## config.mk

```make
export PLATFORM = asap7
export DESIGN_NAME = id_ex_stage
export DESIGN_NICKNAME = d
export VERILOG_FILES = /design/src/rtl/cpu_pkg.sv /design/src/rtl/fwd_mux.sv /design/src/rtl/id_ex_stage.sv
export SDC_FILE = /design/constraint.sdc
export NUM_CORES = 1
export LEC_CHECK = 0
export BUFFER_PORTS_ARGS = -buffer_cell BUFx2_ASAP7_75t_R
export CAP_MARGIN = 10
export CORE_MARGIN = 3
export CORE_UTILIZATION = 35
export CORNER = WC
export CTS_CLUSTER_SIZE = 14
export DETAILED_ROUTE_END_ITERATION = 6
export GPL_ROUTABILITY_DRIVEN = 0
export HOLD_SLACK_MARGIN = 6.0
export SETUP_SLACK_MARGIN = 50.0
export SYNTH_ARGS = -nofsm -noshare
export SYNTH_HDL_FRONTEND = slang
export SYNTH_SLANG_ARGS = --single-unit
```

## constraint.sdc

```tcl
# times in ps, capacitances in fF
create_clock -name clk -period 1330 [get_ports clk]
set_input_delay 133 -clock clk [delete_from_list [all_inputs] [get_ports clk]]
set_output_delay 133 -clock clk [all_outputs]
set_load 3 [all_outputs]
```

## src/rtl/cpu_pkg.sv

```systemverilog
// Shared CPU pipeline definitions: datapath widths, ALU opcodes and the
// control bits carried through the EX stage.
package cpu_pkg;

    localparam int unsigned XLEN    = 32;
    localparam int unsigned REG_AW  = 5;
    localparam int unsigned ALUOP_W = 4;

    localparam logic [ALUOP_W-1:0] ALU_ADD = 4'b0000;
    localparam logic [ALUOP_W-1:0] ALU_SUB = 4'b0001;
    localparam logic [ALUOP_W-1:0] ALU_AND = 4'b0010;
    localparam logic [ALUOP_W-1:0] ALU_OR  = 4'b0011;
    localparam logic [ALUOP_W-1:0] ALU_XOR = 4'b0100;
    localparam logic [ALUOP_W-1:0] ALU_SLT = 4'b1111;

    typedef struct packed {
        logic regwrite;
        logic memread;
        logic memwrite;
        logic memtoreg;
        logic branch;
    } ex_ctrl_t;

    // Side-effecting control bits are dropped for an empty decode slot;
    // memtoreg only steers the writeback mux, so it passes through.
    function automatic ex_ctrl_t qualify_ctrl(input logic valid, input ex_ctrl_t c);
        ex_ctrl_t q;
        q          = c;
        q.regwrite = c.regwrite & valid;
        q.memread  = c.memread  & valid;
        q.memwrite = c.memwrite & valid;
        q.branch   = c.branch   & valid;
        return q;
    endfunction

endpackage

```

## src/rtl/fwd_mux.sv

```systemverilog
// Operand forwarding mux for one source register.
// Ports: i_idx (registered source index), i_rf_val (registered register-file
// value), i_exmem_* / i_memwb_* (producer index, write enable, result),
// o_val (forwarded operand). EX/MEM takes precedence over MEM/WB; index 0
// never forwards.
module fwd_mux #(
    parameter int unsigned XLEN   = 32,
    parameter int unsigned REG_AW = 5
) (
    input  logic [REG_AW-1:0] i_idx,
    input  logic [XLEN-1:0]   i_rf_val,
    input  logic [REG_AW-1:0] i_exmem_rd,
    input  logic              i_exmem_we,
    input  logic [XLEN-1:0]   i_exmem_val,
    input  logic [REG_AW-1:0] i_memwb_rd,
    input  logic              i_memwb_we,
    input  logic [XLEN-1:0]   i_memwb_val,
    output logic [XLEN-1:0]   o_val
);

    logic w_nonzero;
    logic w_hit_exmem;
    logic w_hit_memwb;

    assign w_nonzero   = (i_idx != '0);
    assign w_hit_exmem = i_exmem_we && (i_exmem_rd == i_idx) && w_nonzero;
    assign w_hit_memwb = i_memwb_we && (i_memwb_rd == i_idx) && w_nonzero;

    always_comb begin
        o_val = i_rf_val;
        if (w_hit_exmem) begin
            o_val = i_exmem_val;
        end else if (w_hit_memwb) begin
            o_val = i_memwb_val;
        end
    end

endmodule

```

## src/rtl/id_ex_stage.sv

```systemverilog
// ID/EX pipeline register feeding the ALU. Latches decoded operands and
// control, forwards EX/MEM and MEM/WB results onto the registered operands,
// selects the immediate for data2 and detects load-use hazards.
// Ports:
//   clk, rst_n                      clock, async active-low reset
//   id_*                            decoded instruction from the ID stage
//   stall, flush                    global freeze / squash of the EX entry
//   exmem_*, memwb_*                forwarding producers
//   alu_data1, alu_data2, alu_op    ALU operands and operation
//   ex_store_data                   forwarded rs2 for stores
//   ex_rd, ex_valid, ex_<ctrl>      registered destination and control
//   hazard_stall                    hold PC and IF/ID this cycle
//   stall_count                     hazard cycle counter (ID_EX_STALL_CNT_EN only)
// Optional feature macro: ID_EX_STALL_CNT_EN adds a saturating counter of
// cycles with hazard_stall asserted.
module id_ex_stage
    import cpu_pkg::*;
#(
    parameter int unsigned XLEN   = cpu_pkg::XLEN,
    parameter int unsigned REG_AW = cpu_pkg::REG_AW
`ifdef ID_EX_STALL_CNT_EN
    ,
    parameter int unsigned STALL_CNT_W = 32
`endif
) (
    input  logic              clk,
    input  logic              rst_n,
    input  logic              id_valid,
    input  logic [XLEN-1:0]   id_rs1_val,
    input  logic [XLEN-1:0]   id_rs2_val,
    input  logic [XLEN-1:0]   id_imm,
    input  logic [REG_AW-1:0] id_rs1,
    input  logic [REG_AW-1:0] id_rs2,
    input  logic [REG_AW-1:0] id_rd,
    input  logic [3:0]        id_aluop,
    input  logic              id_alusrc,
    input  logic              id_regwrite,
    input  logic              id_memread,
    input  logic              id_memwrite,
    input  logic              id_memtoreg,
    input  logic              id_branch,
    input  logic              stall,
    input  logic              flush,
    input  logic [REG_AW-1:0] exmem_rd,
    input  logic              exmem_regwrite,
    input  logic [XLEN-1:0]   exmem_result,
    input  logic [REG_AW-1:0] memwb_rd,
    input  logic              memwb_regwrite,
    input  logic [XLEN-1:0]   memwb_result,
    output logic [XLEN-1:0]   alu_data1,
    output logic [XLEN-1:0]   alu_data2,
    output logic [3:0]        alu_op,
    output logic [XLEN-1:0]   ex_store_data,
    output logic [REG_AW-1:0] ex_rd,
    output logic              ex_valid,
    output logic              ex_regwrite,
    output logic              ex_memread,
    output logic              ex_memwrite,
    output logic              ex_memtoreg,
    output logic              ex_branch,
    output logic              hazard_stall
`ifdef ID_EX_STALL_CNT_EN
    ,
    output logic [STALL_CNT_W-1:0] stall_count
`endif
);

    logic              r_valid;
    ex_ctrl_t          r_ctrl;
    logic [XLEN-1:0]   r_rs1_val;
    logic [XLEN-1:0]   r_rs2_val;
    logic [XLEN-1:0]   r_imm;
    logic [REG_AW-1:0] r_rs1;
    logic [REG_AW-1:0] r_rs2;
    logic [REG_AW-1:0] r_rd;
    logic [3:0]        r_aluop;
    logic              r_alusrc;

    ex_ctrl_t          w_id_ctrl;
    logic              w_hazard;
    logic              w_bubble;
    logic [XLEN-1:0]   w_fwd_rs1;
    logic [XLEN-1:0]   w_fwd_rs2;

    assign w_id_ctrl = qualify_ctrl(id_valid, '{regwrite: id_regwrite,
                                                memread:  id_memread,
                                                memwrite: id_memwrite,
                                                memtoreg: id_memtoreg,
                                                branch:   id_branch});

    // Load in EX whose destination is read by the instruction now in decode.
    assign w_hazard = !flush && r_valid && r_ctrl.memread && (r_rd != '0) &&
                      id_valid && ((r_rd == id_rs1) || (r_rd == id_rs2));

    // Hazard bubbles are held off by stall; flush always wins.
    assign w_bubble = flush || (!stall && w_hazard);

    // Pipeline register: flush > stall > hazard bubble > capture.
    always_ff @(posedge clk or negedge rst_n) begin
        if (!rst_n) begin
            r_valid   <= 1'b0;
            r_ctrl    <= '0;
            r_rs1_val <= '0;
            r_rs2_val <= '0;
            r_imm     <= '0;
            r_rs1     <= '0;
            r_rs2     <= '0;
            r_rd      <= '0;
            r_aluop   <= ALU_ADD;
            r_alusrc  <= 1'b0;
        end else if (w_bubble) begin
            r_valid   <= 1'b0;
            r_ctrl    <= '0;
            r_rs1_val <= '0;
            r_rs2_val <= '0;
            r_imm     <= '0;
            r_rs1     <= '0;
            r_rs2     <= '0;
            r_rd      <= '0;
            r_aluop   <= ALU_ADD;
            r_alusrc  <= 1'b0;
        end else if (!stall) begin
            r_valid   <= id_valid;
            r_ctrl    <= w_id_ctrl;
            r_rs1_val <= id_rs1_val;
            r_rs2_val <= id_rs2_val;
            r_imm     <= id_imm;
            r_rs1     <= id_rs1;
            r_rs2     <= id_rs2;
            r_rd      <= id_rd;
            r_aluop   <= id_aluop;
            r_alusrc  <= id_alusrc;
        end
    end

    fwd_mux #(.XLEN(XLEN), .REG_AW(REG_AW)) u_fwd_rs1 (
        .i_idx       (r_rs1),
        .i_rf_val    (r_rs1_val),
        .i_exmem_rd  (exmem_rd),
        .i_exmem_we  (exmem_regwrite),
        .i_exmem_val (exmem_result),
        .i_memwb_rd  (memwb_rd),
        .i_memwb_we  (memwb_regwrite),
        .i_memwb_val (memwb_result),
        .o_val       (w_fwd_rs1)
    );

    fwd_mux #(.XLEN(XLEN), .REG_AW(REG_AW)) u_fwd_rs2 (
        .i_idx       (r_rs2),
        .i_rf_val    (r_rs2_val),
        .i_exmem_rd  (exmem_rd),
        .i_exmem_we  (exmem_regwrite),
        .i_exmem_val (exmem_result),
        .i_memwb_rd  (memwb_rd),
        .i_memwb_we  (memwb_regwrite),
        .i_memwb_val (memwb_result),
        .o_val       (w_fwd_rs2)
    );

    assign alu_data1     = w_fwd_rs1;
    assign alu_data2     = r_alusrc ? r_imm : w_fwd_rs2;
    assign ex_store_data = w_fwd_rs2;
    assign alu_op        = r_aluop;
    assign ex_rd         = r_rd;
    assign ex_valid      = r_valid;
    assign ex_regwrite   = r_ctrl.regwrite;
    assign ex_memread    = r_ctrl.memread;
    assign ex_memwrite   = r_ctrl.memwrite;
    assign ex_memtoreg   = r_ctrl.memtoreg;
    assign ex_branch     = r_ctrl.branch;
    assign hazard_stall  = w_hazard;

`ifdef ID_EX_STALL_CNT_EN
    logic [STALL_CNT_W-1:0] r_stall_cnt;

    // Saturating count of hazard cycles; only reset clears it.
    always_ff @(posedge clk or negedge rst_n) begin
        if (!rst_n) begin
            r_stall_cnt <= '0;
        end else if (w_hazard && !(&r_stall_cnt)) begin
            r_stall_cnt <= r_stall_cnt + STALL_CNT_W'(1);
        end
    end

    assign stall_count = r_stall_cnt;
`endif

endmodule

```

==> results.md, run 1 <==
- Hold path endpoint: r_rs1_val[16]$_DFFE_PN0P_
- Starting Density: 0.3563
- Post-synthesis sequential area ratio: 0.3493
- Ant diodes: 0
- Synthesized area: 132.4 um^2
- Final critical-path required period: 930.6 ps
- Type of the most critical hold path: in -> reg
- Max Buffers Root-to-Sink: 2
- Synth top area share: 0.3493
- Total detailed-routing wirelength: about 4800 um
- Worst Max-Slew Pin Slew: around 270 ps
- CP Launch Type: flip-flop
- Root Buffer: BUFx4
- DR iter-0 viols: 329
- Grt ovf: 0
- Syn Inst Count: 1052
- Worst r2r src: ex_rd[4]$_DFFE_PN0P_
- Routed WL per cell: 3.258 um
- Peak supply drop: 649.1 uV
- Max cap viols: 0
- CTS buffer count: 17
- FP Rows: 71
- Max Clock Skew: 7.141 ps
- FF-to-FF End: r_rs2_val[14]$_DFFE_PN0P_
- CTS sink count: 122
- CTS HTree Levels: 4
- Crit path kind: reg -> out
- Final setup margin: about 400 ps
- CTS tree: done
- Register area: approximately 46 um^2
- Final ANT Viol Nets: 0
- Core Area: 371.6 um^2
- R2R Setup Slk: 785 ps
- Port Buffers: approximately 310
- Most common cell in the netlist: BUFx2
- Area growth syn-to-layout: 15.14%
- Post-CTS Resized: 0
- Sequential share of power: 0.298
- Die W: 25.45 um
- WHS: 35.14 ps
- Post-route DRC violation count: 0
- Synth Flop Type: DFFASRHQNx1
- Commonest cells post-synth: BUFx2 (136), INVx1 (126), AO32x1 (122), DFFASRHQNx1 (122), NOR2x1 (100)
- First-pass GRT wire length: approximately 6700 um
- Max-slew violations: 0
- Worst EP required: 1197 ps
- Sw Pwr: 77.38 uW
- Hold_sp: id_rs1_val[16]
- Final hold vios: 0
- Total track usage: 0.08563
- Leak: 1565 nW
- Largest area contributor in the netlist: DFFASRHQNx1
- Distinct cell type count after synthesis: 36
- # hold bufs at CTS: 0
- Crit path capture type: output pin
- Clock Power Share: 0.412
- Final cycle utilization of the critical path: 0.6997
- Internal: between 100 and 150 uW
- Setup violators final: 0
- Placed insts: between 1000 and 1500
- Synth warn: 1
- Post-CTS setup repair buffer count: 0
- Chip Height: 25.45 um
- Switch share: 0.3516
- WP data arrival: 798 ps
- Run status: finished, final reports clean
- Hold path depth: 2
- Die area: about 650 um^2
- DR vias/cell: roughly 7.7
- Top Ports: 314
- Maximum clock frequency: 1075 MHz
- DP HPWL: roughly 3600 um
- Fin nets: between 1500 and 2000
- Top post-synthesis cells by area: DFFASRHQNx1 (35%), AO32x1 (11%), BUFx2 (7.5%)
- Syn avg cell area: 0.1259 um^2
- Slew headroom: 0.1407
- Drt pass-1 iters: 4
- Worst reg2reg path depth: 5
- Post-route cell area: between 150 and 200 um^2
- Routed via count: 11275
- Combinational power share: 0.291
- Setup total negative slack: 0 ps
- DP Area: 147.6 um^2
- Worst-Skew Late Latency: 128 ps
- Multi-input logic area: 61.78 um^2
- Post-synthesis async set-or-reset flop share: 1.000
- Clk pin slew, worst setup/hold paths: 24 ps
- Fillcell total: between 1500 and 2000
- Vias in the first global route: 9946
- RSZ-0062 raised after global routing: false
- Layout Cells excl Fill: 1460
- Place WS: 468.0 ps
- Worst-path maximum fanout: 33
- Share of layout cells above drive strength 1: 0.4067
- Pin count of the biggest net entering global routing: 81
- Seq cells post-synth: 122
- Total power per unit cell area: 1443 nW/um^2
==> routing by layer <==
metal | track usage | share of wire | wire length (um)
M2 | 0.1756 | 0.34 | 1606
M3 | 0.1426 | 0.40 | 1923
M4 | 0.04945 | 0.15 | 697
M5 | 0.05978 | 0.11 | 530
M6 | 0 | 0 | 0
M7 | 0 | 0 | 0
==> critical path: stages, from the launching register on <==
cell         delay [ps]
DFFASRHQNx1         119
AND5x1               84
OR3x1                30
BUFx2                92
NOR2x1               50
BUFx2                97
OA211x2              87
AOI21x1              20
BUFx2                46
==> layout by cell type (no fill, tap or decap), types with 2 or more instances in the layout <==
cell type and count:
BUFx10 18, BUFx4 3, XOR2x2 6, INVx1 125, AO21x1 33, XNOR2x2 19
AND5x1 2, INVx5 4, INVx3 6, BUFx2 326, AND2x2 45, DFFASRHQNx1 122
INVx4 4, OR5x1 3, OA211x2 32, AND4x1 2, AO32x1 122, AO221x1 32
AOI21x1 32, OR4x1 2, TIEHIx1 122, OA21x2 64, AND3x1 43, OAI21x1 2
NOR2x1 100, BUFx5 4, OR3x1 34
==> state kept, by name, summed over array words and instances (netlist names) <==
name         count
r_imm           32
r_rs1_val       32
r_rs2_val       32
ex_rd            5
r_rs1            5
r_rs2            5
alu_op           4
ex_branch        1
ex_memread       1
ex_memtoreg      1
ex_memwrite      1
ex_regwrite      1
ex_valid         1
r_alusrc         1
==> final cells by class <==
cell class	count	share of cell area
Clock buffer	19	0.02477
Clock inverter	13	0.007363
Inverter	126	0.03634
Multi-Input combinational cell	583	0.4052
Sequential cell	122	0.3033
Tap cell	142	0.02716
Tie cell	122	0.03500
Timing Repair Buffer	333	0.1608
==> cell families (layout without fill, tap and decap cells) <==
kind of cell / count (synthesis) / count (layout) / synth area share
other: 1 / 122 / 0.0003303
buffers and inverters: 346 / 491 / 0.1839
AND/OR/NAND/NOR: 237 / 237 / 0.1597
XOR/XNOR: 26 / 26 / 0.03160
AO/OA/AOI/OAI: 320 / 320 / 0.2753
flip-flops: 122 / 122 / 0.3493
==> power groups by stage <==
stage / combinational [mW] / clock [mW] / sequential (mW)
4_1_cts: 0.0644 / 0.0918 / 0.0654
5_1_grt: 0.0675 / 0.0956 / 0.0657
2_1_floorplan: 0.0486 / 0 / 0.0660
3_3_place_gp: 0.0639 / 0 / 0.0667
3_5_place_dp: 0.0642 / 0 / 0.0666
6_report: 0.0640 / 0.0906 / 0.0655
==> worst max-delay path by stage <==
stage,start,endpoint,slack (ps),cells after the start
final,r_rs1[2]$_DFFE_PN0P_,alu_data1[29],399,8
after global routing,r_rs1[2]$_DFFE_PN0P_,alu_data1[29],361,8
after floorplan,exmem_rd[4],alu_data2[10],739,7
after global placement,memwb_regwrite,alu_data1[24],472,9
after CTS,r_rs1[2]$_DFFE_PN0P_,alu_data1[29],411,8
after detailed placement,memwb_regwrite,alu_data1[29],468,9
==> per-stage QoR <==
stage	total power [mW]	utilization
after floorplan	0.1146	-
after global placement	0.1306	0.3971
after detailed placement	0.1309	0.3971
after CTS	0.2216	0.4103
after global routing	0.2287	0.4103
final	0.2200	0.4103
(Power assumes the default switching activity.)
==> run 2, diff against run 1 <==
==> constraint.sdc (replaced) <==
# times in ps, capacitances in fF
create_clock -name clk -period 960 [get_ports clk]
set_input_delay 96 -clock clk [delete_from_list [all_inputs] [get_ports clk]]
set_output_delay 96 -clock clk [all_outputs]
set_load 3 [all_outputs]
==> run 2 against run 1 <==
Net effect:
- count of clock-buffer cells in the layout is 2 higher
- final cell count increased by 5.0%
- hold slack got worse by 14 ps
- wire length up 0.86%
- global-route usage is 0.070 points higher
- die area unchanged
- largest cell class unchanged
- largest power group unchanged
- critical path type unchanged
- non-clock buffer count rose by 73
==> results.md, run 2 (synthesized netlist as in run 1, its figures left out) <==
- Final setup margin: 148.5 ps
- Max cap viols: 0
- Drt pass-1 iters: 5
- WP data arrival: 715 ps
- CTS buffer count: 17
- CTS tree: done
- Worst-path maximum fanout: 17
- Final critical-path required period: slightly above 800 ps
- Crit path from: r_rs1[3]$_DFFE_PN0P_
- Post-CTS setup repair buffer count: 0
- Crit path kind: reg -> out
- Post-CTS Resized: 0
- CTS HTree Levels: 4
- Die W: 25.45 um
- Share of layout cells above drive strength 1: 0.4378
- Fillcell total: 1999
- Crit path capture type: output pin
- Routed via count: 11483
- Grt ovf: 0
- Setup total negative slack: 0 ps
- Worst r2r src: ex_rd[4]$_DFFE_PN0P_
- DR vias/cell: 7.491
- DR iter-0 viols: 354
- Maximum clock frequency: 1232 MHz
- Routed WL per cell: between 3 and 4 um
- Type of the most critical hold path: in -> reg
- Post-route cell area: 158.1 um^2
- Final cycle utilization of the critical path: 0.8453
- Peak supply drop: 994.7 uV
- Chip Height: 25.45 um
- Area growth syn-to-layout: 19.41%
- Wire length on M3: 1991 um
- Worst-Skew Late Latency: 128 ps
- CP Launch Type: flip-flop
- Core Area: 371.6 um^2
- # hold bufs at CTS: 69
- Largest regs: r_imm x32, r_rs1_val x32, r_rs2_val x32
- Post-route DRC violation count: 0
- WL M4: a little over 600 um
- RSZ-0062 raised after global routing: false
- Worst EP required: between 800 and 900 ps
- Root Buffer: BUFx4
- M2 wire length: ~1700 um
- Starting Density: 0.3563
- Placed insts: 1430
- Highest-count cells in the layout ignoring fill and taps: BUFx2 (395), INVx1 (125), AO32x1 (122), DFFASRHQNx1 (122), TIEHIx1 (122)
- Vias in the first global route: between 10000 and 15000
- Setup violators final: 0
- Register area: between 40 and 50 um^2
- Multi-input logic area: between 60 and 70 um^2
- Final hold vios: 0
- CTS sink count: 122
- Hold_sp: id_rs2[0]
- Total track usage: 0.08633
- Layout Cells excl Fill: about 1500
- Pin count of the biggest net entering global routing: 68
- Ant diodes: 0
- Max-slew violations: 0
- Fin nets: 1580
- Final ANT Viol Nets: 0
- DP HPWL: around 3600 um
- Total detailed-routing wirelength: between 4000 and 5000 um
- WHS: 21.16 ps
- Total power per unit cell area: 1979 nW/um^2
- Top Ports: 314
- Leak: 1644 nW
- Die area: 647.7 um^2
- Most common cell after layout, fill and taps aside: BUFx2
- Max Clock Skew: around 8 ps
- DP Area: 147.8 um^2
- Port Buffers: roughly 310
- First-pass GRT wire length: 6797 um
- Worst Max-Slew Pin Slew: 239.1 ps
- Slew headroom: 0.2528
- Max Buffers Root-to-Sink: 2
- Run status: finished, final reports clean
- Place WS: 277.6 ps
- FP Rows: 71
- Clk pin slew, worst setup/hold paths: around 24 ps
==> run 2: cell count changes in the layout (fill, tap and decap cells not counted) <==
cell    previous run  this run
INVx3              6         3
BUFx8              0         3
INVx6              0         3
BUFx5              4         5
INVx5              4         2
BUFx2            326       395
BUFx10            18        17
BUFx3              1         4
==> run 2: cell type report <==
class | instances | area share
tap | 142 | 0.02619
sequential | 122 | 0.2925
inverter | 126 | 0.03504
tie | 122 | 0.03375
timing repair buffer | 406 | 0.1893
clock buffer | 21 | 0.02591
multi-input combinational | 583 | 0.3907
clock inverter | 11 | 0.006639
==> run 2: metrics by stage <==
step                        util  total power, mW
after floorplan                -           0.1582
after global placement    0.3977           0.1809
after detailed placement  0.3977           0.1812
after CTS                 0.4251           0.3158
after global routing      0.4255           0.3247
final                     0.4255           0.3129
==> run 2: report_power, final <==
part           internal (mW)  switching, mW
clock network         0.0742         0.0553
registers             0.0853        0.00477
logic                 0.0434         0.0481
==> run 2: critical path, stage by stage (launching register included) <==
cell,delay (ps)
DFFASRHQNx1,113
XNOR2x2,68
OR4x1,67
OR3x1,107
BUFx2,84
OA211x2,78
AOI21x1,21
BUFx2,43
==> run 2: worst paths after layout <==
kind / end / slack, ps / cells after the start
setup / recovery: alu_data1[5] / 149 / 7
hold / removal: r_rs2[0]$_DFFE_PN0P_ / 21 / 3
setup reg to reg: r_rs2_val[9]$_DFFE_PN0P_ / 373 / 5
hold reg to reg: ex_branch$_DFFE_PN0P_ / 101 / 2
max in group asynchronous: r_rs1[3]$_DFFE_PN0P_ / 694 / 4
min in group asynchronous: r_imm[16]$_DFFE_PN0P_ / 36 / 3
==> run 2: layer usage <==
| metal | vias up | share of wire | track usage |
|---|---|---|---|
| M7 | - | 0 | 0 |
| M6 | 0 | 0 | 0 |
| M5 | 4 | 0.11 | 0.05923 |
| M4 | 244 | 0.13 | 0.04570 |
| M3 | 818 | 0.41 | 0.1508 |
| M2 | 6299 | 0.35 | 0.1735 |
| M1 | 4118 | - | - |
==> run 3, diff against run 2 <==
==> constraint.sdc (replaced) <==
# times in ps, capacitances in fF
create_clock -name clk -period 760 [get_ports clk]
set_input_delay 76 -clock clk [delete_from_list [all_inputs] [get_ports clk]]
set_output_delay 76 -clock clk [all_outputs]
set_load 3 [all_outputs]
==> run 3 against run 2 <==
Net effect:
- critical path depth did not move
- global-route usage rose by 0.25 points
- combinational power rose by 39%
- worst setup slack got worse by 79 ps
- utilization rose by 3.2 points
- sequential power rose by 26%
- power rose by 30%
==> results.md, run 3 (synthesized netlist as in run 1, its figures left out) <==
- Slew headroom: 0.2123
- Highest-count cells in the layout ignoring fill and taps: BUFx2 (503), INVx1 (125), AO32x1 (122), DFFASRHQNx1 (122), TIEHIx1 (122)
- Starting Density: 0.3563
- CP Launch Type: flip-flop
- Final cycle utilization of the critical path: 0.9088
- Drt pass-1 iters: 4
- Ant diodes: 0
- Max Clock Skew: roughly 7.8 ps
- FF-to-FF End: ex_memtoreg$_DFFE_PN0P_
- Post-route cell area: 170.2 um^2
- CTS tree: done
- Post-route DRC violation count: 0
- Die W: 25.45 um
- Max cap viols: 0
- Routed WL per cell: 2.962 um
- DR iter-0 viols: 330
- Vias in the first global route: 11098
- Setup violators final: 0
- Final ANT Viol Nets: 0
- Core Area: 371.6 um^2
- Max Buffers Root-to-Sink: 2
- Total power per unit cell area: 2391 nW/um^2
- Placed insts: between 1000 and 1500
- Total detailed-routing wirelength: 4965 um
- M2 wire length: 1646 um
- Wire length on M3: about 2100 um
- Crit path kind: reg -> out
- Total track usage: 0.08878
- Root Buffer: BUFx4
- Largest regs: r_imm x32, r_rs1_val x32, r_rs2_val x32
- Hold path depth: 3
- Run status: finished, final reports clean
- Worst-path maximum fanout: 5
- Final hold vios: 0
- Crit path capture type: output pin
- Routed via count: between 10000 and 15000
- Max-slew violations: 0
- Final setup margin: 69.29 ps
- End of the critical path: alu_data1[7]
- Pin count of the biggest net entering global routing: 73
- Peak supply drop: roughly 1700 uV
- Area growth syn-to-layout: 28.53%
- Fin nets: 1723
- DP HPWL: 3628 um
- Worst EP required: 684 ps
- Top Ports: 314
- DP Area: between 100 and 150 um^2
- Port Buffers: 313
- Worst reg2reg path depth: 5
- CTS buffer count: 17
- Most common cell after layout, fill and taps aside: BUFx2
- Die area: 647.7 um^2
- First-pass GRT wire length: between 7000 and 8000 um
- Chip Height: 25.45 um
- R2R Setup Slk: about 220 ps
- Clk pin slew, worst setup/hold paths: 22 ps
- Share of layout cells above drive strength 1: 0.4928
- DR vias/cell: 7.336
- CTS sink count: between 100 and 150
- Worst r2r src: ex_rd[4]$_DFFE_PN0P_
- CTS HTree Levels: 4
- WL M4: approximately 700 um
- Grt ovf: 0
- WHS: 16.03 ps
- Worst-Skew Late Latency: about 130 ps
- RSZ-0062 raised after global routing: true
- Crit path from: r_rs1[4]$_DFFE_PN0P_
- Worst Max-Slew Pin Slew: 252.1 ps
- Setup total negative slack: 0 ps
- Final critical-path required period: ~700 ps
- Maximum clock frequency: roughly 1400 MHz
- Place WS: 93.10 ps
- FP Rows: between 70 and 80
- Type of the most critical hold path: in -> reg
- Leak: 1847 nW
- Layout Cells excl Fill: approximately 1700
- WP data arrival: around 610 ps
[run 3: changes by cell type in the layout (fill, tap and decap cells not counted), sizes merged]
cell and change:
BUF +142, OR3 +1
[run 3: worst min-delay path by stage]
stage                                startpoint                        end  slack (ps)
after floorplan                           rst_n      alu_op[0]$_DFFE_PN0P_          48
after global placement    ex_branch$_DFFE_PN0P_      ex_branch$_DFFE_PN0P_         101
after detailed placement  ex_branch$_DFFE_PN0P_      ex_branch$_DFFE_PN0P_         100
after CTS                            id_imm[23]      r_imm[23]$_DFFE_PN0P_           6
after global routing             id_rs1_val[31]  r_rs1_val[31]$_DFFE_PN0P_           7
final                            id_rs1_val[31]  r_rs1_val[31]$_DFFE_PN0P_          16
[run 3: area by class of cell]
| cell class | instances | area (um^2) |
|---|---|---|
| Timing Repair Buffer | 548 | 41.42 |
| Inverter | 126 | 5.540 |
| Sequential cell | 122 | 46.25 |
| Fill cell | 1929 | 201.4 |
| Tie cell | 122 | 5.336 |
| Clock inverter | 11 | 1.035 |
| Tap cell | 142 | 4.141 |
| Clock buffer | 21 | 4.126 |
| Multi-Input combinational cell | 584 | 62.34 |
[run 3: worst max-delay path, cell delays in order (launching register included)]
cell and delay (ps):
DFFASRHQNx1 109, XNOR2x2 65, OR4x1 78, OR3x2 76, BUFx6f 37, OA211x2 59
AOI21x1 19, BUFx2 43
[run 3: what timing repair did]
| action | in CTS | in global routing |
|---|---|---|
| endpoints found under the hold margin | 180 | 10 |
| setup buffers | 10 | 7 |
| hold buffers | 181 | 10 |
| gates resized for setup | 22 | 31 |
| setup endpoints to repair | 96 | 82 |
| gates cloned | 1 | 0 |
| pin swaps | 5 | 13 |
[run 3: metal layers]
layer | GRT usage | share of wire | vias to the layer above
M3 | 0.1555 | 0.42 | 1045
M2 | 0.1840 | 0.33 | 6579
M1 | - | - | 4405
M7 | 0 | 0 | -
M6 | 0 | 0 | 0
M5 | 0.06075 | 0.11 | 2
M4 | 0.04046 | 0.14 | 264
[run 3: per-stage QoR]
step / utilization / total power, mW
6_report: 0.4580 / 0.4070
3_5_place_dp: 0.3990 / 0.2286
2_1_floorplan: - / 0.1994
5_1_grt: 0.4580 / 0.4229
3_3_place_gp: 0.3990 / 0.2281
4_1_cts: 0.4525 / 0.4085
[run 3: where the power goes]
group          total [mW]  internal, mW  leakage [nW]  switching, mW
Clock               0.164        0.0944           102         0.0697
Sequential          0.114         0.108           247        0.00612
Combinational       0.129        0.0633          1500         0.0639
Total               0.407         0.265          1850          0.140
